==> config.mk <==
export PLATFORM = ihp-sg13g2
export DESIGN_NAME = zeroriscy_dslv_mux
export DESIGN_NICKNAME = d
export VERILOG_FILES = /design/src/rtl/zeroriscy_dslv_pkg.sv /design/src/rtl/zeroriscy_id_fifo.sv /design/src/rtl/zeroriscy_dslv_mux.sv
export SDC_FILE = /design/constraint.sdc
export NUM_CORES = 1
export LEC_CHECK = 0
export BUFFER_PORTS_ARGS = -buffer_cell sg13g2_buf_4
export CAP_MARGIN = 0
export CORE_MARGIN = 20
export CORE_UTILIZATION = 25
export DETAILED_ROUTE_END_ITERATION = 10
export PLACE_DENSITY = 0.95
export SLEW_MARGIN = 15
export SYNTH_ARGS = -nofsm -noshare
export SYNTH_HDL_FRONTEND = slang
export SYNTH_SLANG_ARGS = --single-unit
==> constraint.sdc <==
create_clock -name clk -period 2.25 [get_ports clk]
set_input_delay 0.1125 -clock clk [delete_from_list [all_inputs] [get_ports clk]]
set_output_delay 0.1125 -clock clk [all_outputs]
set_load 0.005 [all_outputs]
==> src/rtl/zeroriscy_dslv_pkg.sv <==
// Shared types and constants for the data-side slave decoder/multiplexer.
package zeroriscy_dslv_pkg;

  localparam int unsigned BUS_W = 32;
  localparam int unsigned BE_W  = 4;

  // Default slave regions on the data slave port
  localparam logic [BUS_W-1:0] SLV0_BASE = 32'h8010_0000;
  localparam logic [BUS_W-1:0] SLV1_BASE = 32'h8018_0000;
  localparam logic [BUS_W-1:0] SLV_MASK  = 32'hFFF8_0000;

  // Kind of target selected by the address decode
  typedef enum logic [1:0] {
    TGT_SRAM = 2'd0,
    TGT_HS   = 2'd1,
    TGT_ERR  = 2'd2
  } tgt_kind_e;

  // Request payload broadcast to every slave
  typedef struct packed {
    logic             we;
    logic [BE_W-1:0]  be;
    logic [BUS_W-1:0] addr;
    logic [BUS_W-1:0] wdata;
  } dslv_req_t;

  // Width of a target ID: slaves 0..nslv-1 plus the error target
  function automatic int unsigned id_w(input int unsigned nslv);
    return (nslv < 1) ? 1 : $clog2(nslv + 1);
  endfunction

  // ID of the decode-error target
  function automatic int unsigned err_id(input int unsigned nslv);
    return nslv;
  endfunction

endpackage

==> src/rtl/zeroriscy_id_fifo.sv <==
// Synchronous FIFO of target IDs for outstanding transactions, head visible combinationally.
module zeroriscy_id_fifo #(
  parameter int unsigned DEPTH = 2,
  parameter int unsigned WIDTH = 3
) (
  input  logic                     clk,
  input  logic                     reset,
  input  logic                     i_push,
  input  logic                     i_pop,
  input  logic [WIDTH-1:0]         i_data,
  output logic [WIDTH-1:0]         o_head_c,
  output logic                     o_full_c,
  output logic                     o_empty_c,
  output logic [$clog2(DEPTH):0]   o_count
);

  localparam int unsigned PTR_W = (DEPTH < 2) ? 1 : $clog2(DEPTH);
  localparam int unsigned CNT_W = $clog2(DEPTH) + 1;

  logic [WIDTH-1:0] r_mem [DEPTH];
  logic [PTR_W-1:0] r_wr_ptr;
  logic [PTR_W-1:0] r_rd_ptr;
  logic [CNT_W-1:0] r_count;
  logic             w_push;
  logic             w_pop;

  assign o_full_c  = (r_count == CNT_W'(DEPTH));
  assign o_empty_c = (r_count == '0);
  assign o_count   = r_count;
  assign o_head_c  = r_mem[r_rd_ptr];

  // A push into a full FIFO or a pop from an empty one is dropped
  assign w_push = i_push & ~o_full_c;
  assign w_pop  = i_pop & ~o_empty_c;

  // Pointers and occupancy; depth is a power of two so pointers wrap naturally
  always_ff @(posedge clk) begin
    if (reset) begin
      r_wr_ptr <= '0;
      r_rd_ptr <= '0;
      r_count  <= '0;
    end else begin
      if (w_push) r_wr_ptr <= r_wr_ptr + PTR_W'(1);
      if (w_pop)  r_rd_ptr <= r_rd_ptr + PTR_W'(1);
      unique case ({w_push, w_pop})
        2'b10:   r_count <= r_count + CNT_W'(1);
        2'b01:   r_count <= r_count - CNT_W'(1);
        default: r_count <= r_count;
      endcase
    end
  end

  // Storage needs no reset: entries are only read while counted valid
  always_ff @(posedge clk) begin
    if (w_push) r_mem[r_wr_ptr] <= i_data;
  end

endmodule

==> src/rtl/zeroriscy_dslv_mux.sv <==
// Data-slave decoder/multiplexer: decode, in-order outstanding tracking and rdata return.
module zeroriscy_dslv_mux
  import zeroriscy_dslv_pkg::*;
#(
  parameter int unsigned        NSLV     = 4,
  parameter int unsigned        OUTST    = 2,
  parameter logic [NSLV*32-1:0] BASE     = {NSLV{32'h0}},
  parameter logic [NSLV*32-1:0] MASK     = {NSLV{32'hFFF8_0000}},
  parameter logic [NSLV-1:0]    SRAM_SLV = {NSLV{1'b1}}
) (
  input  logic                 clk,
  input  logic                 reset,
  input  logic                 p_req,
  input  logic                 p_we,
  input  logic [3:0]           p_be,
  input  logic [31:0]          p_addr,
  input  logic [31:0]          p_wdata,
  output logic                 p_gnt,
  output logic                 p_rvalid,
  output logic [31:0]          p_rdata,
  output logic                 p_err,
  output logic [NSLV-1:0]      s_req,
  output logic                 s_we,
  output logic [3:0]           s_be,
  output logic [31:0]          s_addr,
  output logic [31:0]          s_wdata,
  input  logic [NSLV-1:0]      s_gnt,
  input  logic [NSLV-1:0]      s_rvalid,
  input  logic [NSLV*32-1:0]   s_rdata
);

  localparam int unsigned    ID_W   = id_w(NSLV);
  localparam int unsigned    CNT_W  = $clog2(OUTST) + 1;
  localparam logic [ID_W-1:0] ERR_ID = ID_W'(err_id(NSLV));

  dslv_req_t        w_bus;
  logic [ID_W-1:0]  w_tgt;
  tgt_kind_e        w_kind;
  logic             w_tgt_gnt;
  logic             w_room;
  logic             w_idle;
  logic             w_can;
  logic             w_push;
  logic             w_pop;
  logic [ID_W-1:0]  w_head;
  logic             w_full;
  logic             w_empty;
  logic [CNT_W-1:0] w_count;
  logic             w_head_rv;
  logic             w_head_err;
  logic [31:0]      w_head_rdata;

  logic [ID_W-1:0]  r_last_tgt;
  logic [NSLV-1:0]  r_rv_sram;
  logic             r_rv_err;

  // Broadcast request payload to all slaves
  assign w_bus   = '{we: p_we, be: p_be, addr: p_addr, wdata: p_wdata};
  assign s_we    = w_bus.we;
  assign s_be    = w_bus.be;
  assign s_addr  = w_bus.addr;
  assign s_wdata = w_bus.wdata;

  // Address decode: lowest-index hit wins, no hit selects the error target
  always_comb begin
    w_tgt = ERR_ID;
    for (int i = NSLV - 1; i >= 0; i--) begin
      if ((p_addr & MASK[32*i +: 32]) == BASE[32*i +: 32]) w_tgt = ID_W'(i);
    end
  end

  // Classify the decoded target and pick its grant line
  always_comb begin
    w_kind    = TGT_ERR;
    w_tgt_gnt = 1'b0;
    for (int i = 0; i < NSLV; i++) begin
      if (w_tgt == ID_W'(i)) begin
        w_kind    = SRAM_SLV[i] ? TGT_SRAM : TGT_HS;
        w_tgt_gnt = s_gnt[i];
      end
    end
  end

  // Only one target may be in flight at a time so responses return in order
  assign w_room = ~w_full;
  assign w_idle = (w_count == '0);
  assign w_can  = p_req & w_room & (w_idle | (w_tgt == r_last_tgt));

  // Grant and per-slave request, combinational from the incoming request
  always_comb begin
    s_req = '0;
    p_gnt = 1'b0;
    unique case (w_kind)
      TGT_SRAM: p_gnt = w_can;
      TGT_HS:   p_gnt = w_can & w_tgt_gnt;
      default:  p_gnt = w_can;
    endcase
    for (int i = 0; i < NSLV; i++) begin
      if (w_tgt == ID_W'(i)) s_req[i] = w_can;
    end
  end

  assign w_push = p_gnt;

  zeroriscy_id_fifo #(
    .DEPTH (OUTST),
    .WIDTH (ID_W)
  ) u_id_fifo (
    .clk       (clk),
    .reset     (reset),
    .i_push    (w_push),
    .i_pop     (w_pop),
    .i_data    (w_tgt),
    .o_head_c  (w_head),
    .o_full_c  (w_full),
    .o_empty_c (w_empty),
    .o_count   (w_count)
  );

  // Synthesised response valids for SRAM and error targets, plus last pushed target
  always_ff @(posedge clk) begin
    if (reset) begin
      r_rv_sram  <= '0;
      r_rv_err   <= 1'b0;
      r_last_tgt <= '0;
    end else begin
      r_rv_sram <= s_req & SRAM_SLV;
      r_rv_err  <= w_push & (w_tgt == ERR_ID);
      if (w_push) r_last_tgt <= w_tgt;
    end
  end

  // Response valid and data of the target at the FIFO head
  always_comb begin
    w_head_rv    = 1'b0;
    w_head_err   = 1'b0;
    w_head_rdata = '0;
    if (w_head == ERR_ID) begin
      w_head_rv  = r_rv_err;
      w_head_err = 1'b1;
    end
    for (int i = 0; i < NSLV; i++) begin
      if (w_head == ID_W'(i)) begin
        w_head_rv    = SRAM_SLV[i] ? r_rv_sram[i] : s_rvalid[i];
        w_head_rdata = s_rdata[32*i +: 32];
      end
    end
  end

  // Valids arriving with nothing outstanding or from a non-head slave are ignored
  assign w_pop    = ~w_empty & w_head_rv;
  assign p_rvalid = w_pop;
  assign p_err    = w_pop & w_head_err;
  assign p_rdata  = w_pop ? w_head_rdata : 32'h0;

endmodule

==> impl_metrics.tcl, run 1 <==
set metrics [dict create \
    grt_util_all_layers_pct 5.29 \
    worstPathRequired_ns 2.14 \
    via_count 1014 \
    routed_via_density 4.72 \
    path_cells "mux2_1 -> nor3_1 -> buf_1 -> buf_1 -> and2_1 -> buf_4" \
    post_cts_resized 0 \
    hold_class "input pin to register" \
    grt_pass1_wl_um 8960 \
    cts_max_level 1 \
    timing.slew.headroom_pct 86.4 \
    stdcell_count 215 \
    dp_hpwl_um 6180 \
    grt_start_max_net_pins 9 \
    cp-start-kind "register" \
    cp_slowest_cell "nor3_1" \
    postRouteAntennaNets 0 \
    ys_types 23 \
    slowest_delay_ns 0.22 \
    utilization_pct 40.1 \
    final_area_mm2 0.00290 \
    first_pass_iters 4 \
    grt_pass1_vias 1069 \
    max-vdd-ir-drop_mv 0.591 \
    maxCapViolations 0 \
    insertion_delay_ns 0.17 \
    cts_tree "built" \
    diodes 0 \
    yosys.area_share.simple_pct 29.7 \
    crit_arrival_ns 1.34 \
    dpl_cell_area_mm2 0.00285 \
    syn_area_per_cell_um2 10.8 \
    ys_ff_latch 10 \
    ys.flop_type "dfrbpq_1" \
    clk_pin_slew_ns 0.04 \
    synth_comb_area_leader "buffers and inverters" \
    initial_core_util_pct 26.2 \
    status "completed" \
    dr_wl_metal4_um 225 \
    die_x_um 127 \
    port-buffer-count 96 \
    taps 0 \
    tightest_slew_ns 0.341 \
    syn_area_mm2 0.00189 \
    nets 425 \
    p_leak_nw 298 \
    antenna_found_initial 0 \
    crit_type "register to output port" \
    yosysSeqAreaShare_pct 25.9 \
    fin_tns_setup_ns 0 \
    gp_congestion 0.620 \
    dp_cells 212 \
    hold_viol 0 \
    postCtsSetupBuffers 0 \
    wl_um 6590 \
    period_share_pct 64.4 \
    grt.overflow.total 0 \
    synthToLayoutAreaGrowth_pct 52.9 \
    period_minus_slack_ns 1.45 \
    end_kind "output port" \
    hold_buffers 0 \
    metal3RoutedLength_um 3890 \
    chipHeight_um 127 \
    fmax_mhz 690 \
    synth-xor-area-share_pct 3.07 \
    rsz0062_at_grt "false" \
    clock_skew_ns 0.00149 \
    maxSlewViolCount 0 \
    synth_cells 176 \
    cts.sinks 10 \
    cts_buffers 3 \
    critPathMaxFanout 8 \
    design_power_total_mw 0.478 \
    nFillCells 457 \
    ioPinCount 316 \
    clockBufferDepth 2 \
    wirelength_metal2_um 2470 \
    wl_per_cell_um 30.6 \
    synth_compound_area_share_pct 6.90 \
    drt-initial-drc-count 27 \
    drc 0 \
    ys_warn_count 1 \
    critPathMostFrequentCell "buf_1" \
    setup_viol 0 \
    cts_root_buf "buf_4" \
    muxShareOfSynthArea_pct 2.87 \
    drive_gt1_share_pct 47.4 \
    coreArea_mm2 0.00722 \
    cellPowerDensity_mw_per_mm2 165 \
    dieArea_mm2 0.0161 \
    rows 22 \
    drv_fanout 0 \
]
==> power breakdown <==
group / total, mW / internal (mW) / switching, mW
Clock: 0.0851 / 0.0488 / 0.0360
Combinational: 0.124 / 0.0773 / 0.0470
Sequential: 0.269 / 0.258 / 0.0106
Total: 0.478 / 0.384 / 0.0936
==> routing by layer <==
metal	GRT usage, %	vias to the layer above	part of all wire [%]
Metal4	0.976	0	3.4
Metal1	-	551	-
Metal2	9.79	433	37
Metal5	0	-	0
Metal3	10.4	30	59
==> sequential cells by signal, summed over array words and instances, names as in the netlist, named ones only <==
register,cells
u_id_fifo.r_rd_ptr,1
u_id_fifo.r_wr_ptr,1
r_rv_sram,1
u_id_fifo.r_mem,2
r_rv_err,1
r_last_tgt,1
u_id_fifo.o_count,2
==> cell usage after synthesis, drive strengths merged (2+ instances only) <==
library cell   n  area [um^2]
nand2b         3         27.2
nor2b          2         18.1
dfrbpq        10          490
buf           76          552
nand2          4         32.7
nor2          10         72.6
nor3           4         36.3
xor2           2         29.0
a21oi          4         36.3
o21ai          9         81.6
nor4           3         54.4
inv            6         32.7
and2          32          290
mux2           3         54.4
xnor2          2         29.0
==> layout by cell type (no fill, tap or decap), drive strengths merged <==
| master | instances |
|---|---|
| and2 | 32 |
| buf | 104 |
| xor2 | 2 |
| nor2 | 10 |
| tielo | 3 |
| inv | 6 |
| nor3 | 4 |
| or3 | 1 |
| nand3 | 1 |
| nand2b | 3 |
| tiehi | 10 |
| o21ai | 9 |
| nor2b | 2 |
| xnor2 | 2 |
| nand2 | 4 |
| nor4 | 3 |
| dfrbpq | 10 |
| a21o | 1 |
| or2 | 1 |
| a21oi | 4 |
| mux2 | 3 |
==> critical path, delay by kind of cell (launching register included) <==
family        cells  cell delay, ns
flops             1            0.18
mux               1            0.19
simple gates      2            0.34
buf+inv           3            0.46
==> per-stage QoR <==
stage	hold WS (ns)	setup slack [ns]
floorplan	0.272	1.21
global placement	0.225	0.995
detailed placement	0.225	0.963
CTS	0.0711	0.775
global route	0.0692	0.626
finish	0.0736	0.800
==> cells by family (layout without fill, tap and decap cells) <==
group	Yosys count	after routing
compound gates	14	14
xor+xnor	4	4
buf+inv	82	110
flops	10	10
mux	3	3
other cells	2	13
simple gates	61	61
==> layout make-up <==
| type | instances | area [um^2] | area share, % |
|---|---|---|---|
| Clock buffer | 3 | 43.5 | 1.50 |
| Multi-Input combinational cell | 82 | 806 | 27.8 |
| Tie cell | 13 | 94.3 | 3.26 |
| Timing Repair Buffer | 101 | 1430 | 49.4 |
| Sequential cell | 10 | 490 | 16.9 |
| Inverter | 6 | 32.7 | 1.13 |
==> worst paths after layout <==
path	start	end	slack [ns]	cells after the start
min	reset	u_id_fifo.r_wr_ptr$_SDFFE_PP0P_	0.07	2
min reg2reg	u_id_fifo.r_mem[0][2]$_DFFE_PP_	u_id_fifo.r_mem[0][2]$_DFFE_PP_	0.31	2
max reg2reg	u_id_fifo.o_count[0]$_SDFFE_PP0P_	r_rv_sram[0]$_SDFF_PP0_	1.00	6
max	register	p_rdata[20]	0.80	6
Note: power is estimated with default switching activity, not from simulation.
==> run 2, diff against run 1 <==
Settings changed: ABC_AREA set to 1, CORE_UTILIZATION 25 to 24, PLACE_DENSITY 0.95 to 0.91.
Clock period 2.25 ns to 1.41 ns, I/O delays scaled along.
==> impl_metrics.tcl, run 2 <==
set metrics [dict create \
    status "completed" \
    synth_top_area_share_pct 26.2 \
    synth-xor-area-share_pct 1.45 \
    wl_per_cell_um 27.8 \
    synth.area.top_cells "buf_1 (26%), dfrbpq_1 (25%), nor2b_2 (19%)" \
    drt-initial-drc-count 26 \
    yosysSeqAreaShare_pct 24.5 \
    crit_type "register to output port" \
    period_share_pct 90.9 \
    pre_cts_slack_ns 0.142 \
    cts_tree "built" \
    yosys.area_share.simple_pct 38.8 \
    cellPowerDensity_mw_per_mm2 469 \
    period_minus_slack_ns 1.28 \
    timing.slew.headroom_pct 94.1 \
    ioPinCount 316 \
    synthTopCellsByCount "buf_1 (72), nor2b_2 (30), nor2_1 (16)" \
    synth_area_leader_cell "buf_1" \
    setup_ws_ns 0.128 \
    clockBufferDepth 2 \
    ys_types 20 \
    drv_fanout 0 \
    rsz0062_at_grt "false" \
    fmax_mhz 780 \
    wl_um 6260 \
    crit_arrival_ns 1.21 \
    insertion_delay_ns 0.16 \
    ys_warn_count 1 \
    yosysMostFrequentCell "buf_1" \
    cp-start-kind "register" \
    hold_viol 0 \
    postRouteAntennaNets 0 \
    synthToLayoutAreaGrowth_pct 51.0 \
    seq_area_um2 490 \
    port-buffer-count 96 \
    rows 23 \
    taps 0 \
    ys_ff_latch 10 \
    synth_cells 180 \
    multiInputGateArea_um2 858 \
    grt_start_max_net_pins 9 \
    layout_common_cells "buf_4 (102), nor2b_2 (30), nor2_1 (16)" \
    setup_viol 0 \
    gp_congestion 0.604 \
    cts_max_level 1 \
    final_common_cell "buf_4" \
    critPathMaxFanout 8 \
    nets 435 \
    fin_tns_setup_ns 0 \
    die_x_um 131 \
    dp_hpwl_um 5860 \
    maxCapViolations 0 \
    antenna_found_initial 0 \
    cts.sinks 10 \
    final_area_mm2 0.00301 \
    dieArea_mm2 0.0172 \
    synth_comb_area_leader "simple AND/OR/NAND/NOR gates" \
    drc 0 \
    p_leak_nw 333 \
    coreArea_mm2 0.00789 \
    syn_area_per_cell_um2 11.1 \
    hold_buffers 0 \
    synth_compound_area_share_pct 2.73 \
    whs_ns 0.0610 \
    grt.overflow.total 0 \
    worstPathRequired_ns 1.34 \
    grt_util_all_layers_pct 4.86 \
    muxShareOfSynthArea_pct 0 \
    max-vdd-ir-drop_mv 5.05 \
    grt_pass1_wl_um 8990 \
    routed_via_density 4.60 \
    initial_core_util_pct 25.3 \
    end_kind "output port" \
    ys.flop_type "dfrbpq_1" \
    first_pass_iters 4 \
    via_count 1035 \
    clk_pin_slew_ns 0.04 \
    grt_pass1_vias 1148 \
    maxSlewViolCount 0 \
    cts_root_buf "buf_4" \
    nFillCells 524 \
    syn_area_mm2 0.00200 \
    cts_buffers 3 \
    dpl_cell_area_mm2 0.00294 \
    hold_class "input pin to register" \
    diodes 0 \
    tightest_slew_ns 0.148 \
    chipHeight_um 131 \
    drive_gt1_share_pct 60.4 \
    clock_skew_ns 0.000460 \
]
[run 2: changes by cell type in the layout (fill, tap and decap cells not counted), sizes merged, moves of 3 or more]
cell / before / now
nor4: 3 / 0
and2: 32 / 0
nor2: 10 / 16
o21ai: 9 / 2
nand2: 4 / 13
nand3: 1 / 5
nor2b: 2 / 33
buf: 104 / 109
mux2: 3 / 0
nand2b: 3 / 6
[run 2: routing by layer]
metal / vias up / wire length, um / share of wire [%] / track usage (%)
Metal5: - / 0 / 0 / 0
Metal4: 0 / 160 / 2.6 / 0.624
Metal1: 565 / - / - / -
Metal2: 444 / 3020 / 48 / 10.4
Metal3: 26 / 3070 / 49 / 8.64
[run 2: layout make-up]
cell class / count / area share (%)
clock buffer: 3 / 1.44
inverter: 7 / 1.32
multi-input combinational: 86 / 28.5
sequential: 10 / 16.3
tie: 13 / 3.13
timing repair buffer: 106 / 49.4
[run 2: power by group]
| group | internal, mW | switching [mW] | total, mW |
|---|---|---|---|
| logic | 0.419 | 0.328 | 0.747 |
| registers | 0.502 | 0.0330 | 0.535 |
| clock network | 0.0778 | 0.0535 | 0.132 |
| total | 0.999 | 0.415 | 1.41 |
[run 2: through the flow]
stage          std cells  util (%)  power [mW]
6_report             225      38.2        1.41
3_5_place_dp         218      37.2        1.27
3_3_place_gp         218      37.2        1.25
4_1_cts              222      37.9        1.42
2_1_floorplan        191         -       0.970
5_1_grt              225      38.2        1.51
[run 2: logic make-up (layout without fill, tap and decap cells)]
family / after synthesis / after routing
other: 2 / 13
buffers and inverters: 82 / 116
and+or+nand+nor: 78 / 78
xor gates and xnor gates: 2 / 2
AOI/OAI and AO/OA: 6 / 6
DFF: 10 / 10
[run 2: final timing paths]
kind                                    from                                 to  slack (ns)  cells past startpoint
max          u_id_fifo.r_mem[1][2]$_DFFE_PP_                        p_rdata[19]        0.13                     10
max reg2reg  u_id_fifo.r_mem[1][2]$_DFFE_PP_  u_id_fifo.o_count[1]$_SDFFE_PP0P_        0.32                      9
min                                    reset  u_id_fifo.o_count[1]$_SDFFE_PP0P_        0.06                      2
min reg2reg  u_id_fifo.r_mem[0][2]$_DFFE_PP_    u_id_fifo.r_mem[0][2]$_DFFE_PP_        0.30                      2
[run 2: critical path, stage by stage (launching register included)]
cell      delay (ns)
dfrbpq_1        0.18
nand2b_1        0.08
o21ai_1         0.06
or2_1           0.10
nand3_1         0.09
inv_2           0.06
nand2_2         0.08
buf_4           0.12
buf_4           0.11
nor2b_2         0.06
buf_4           0.10
[run 2: timing repair]
item                                    4_1_cts  5_1_grt
setup buffers                                 1        3
pin swaps                                     1        0
endpoints found under the setup margin        8       10
gates resized for setup                       0        1
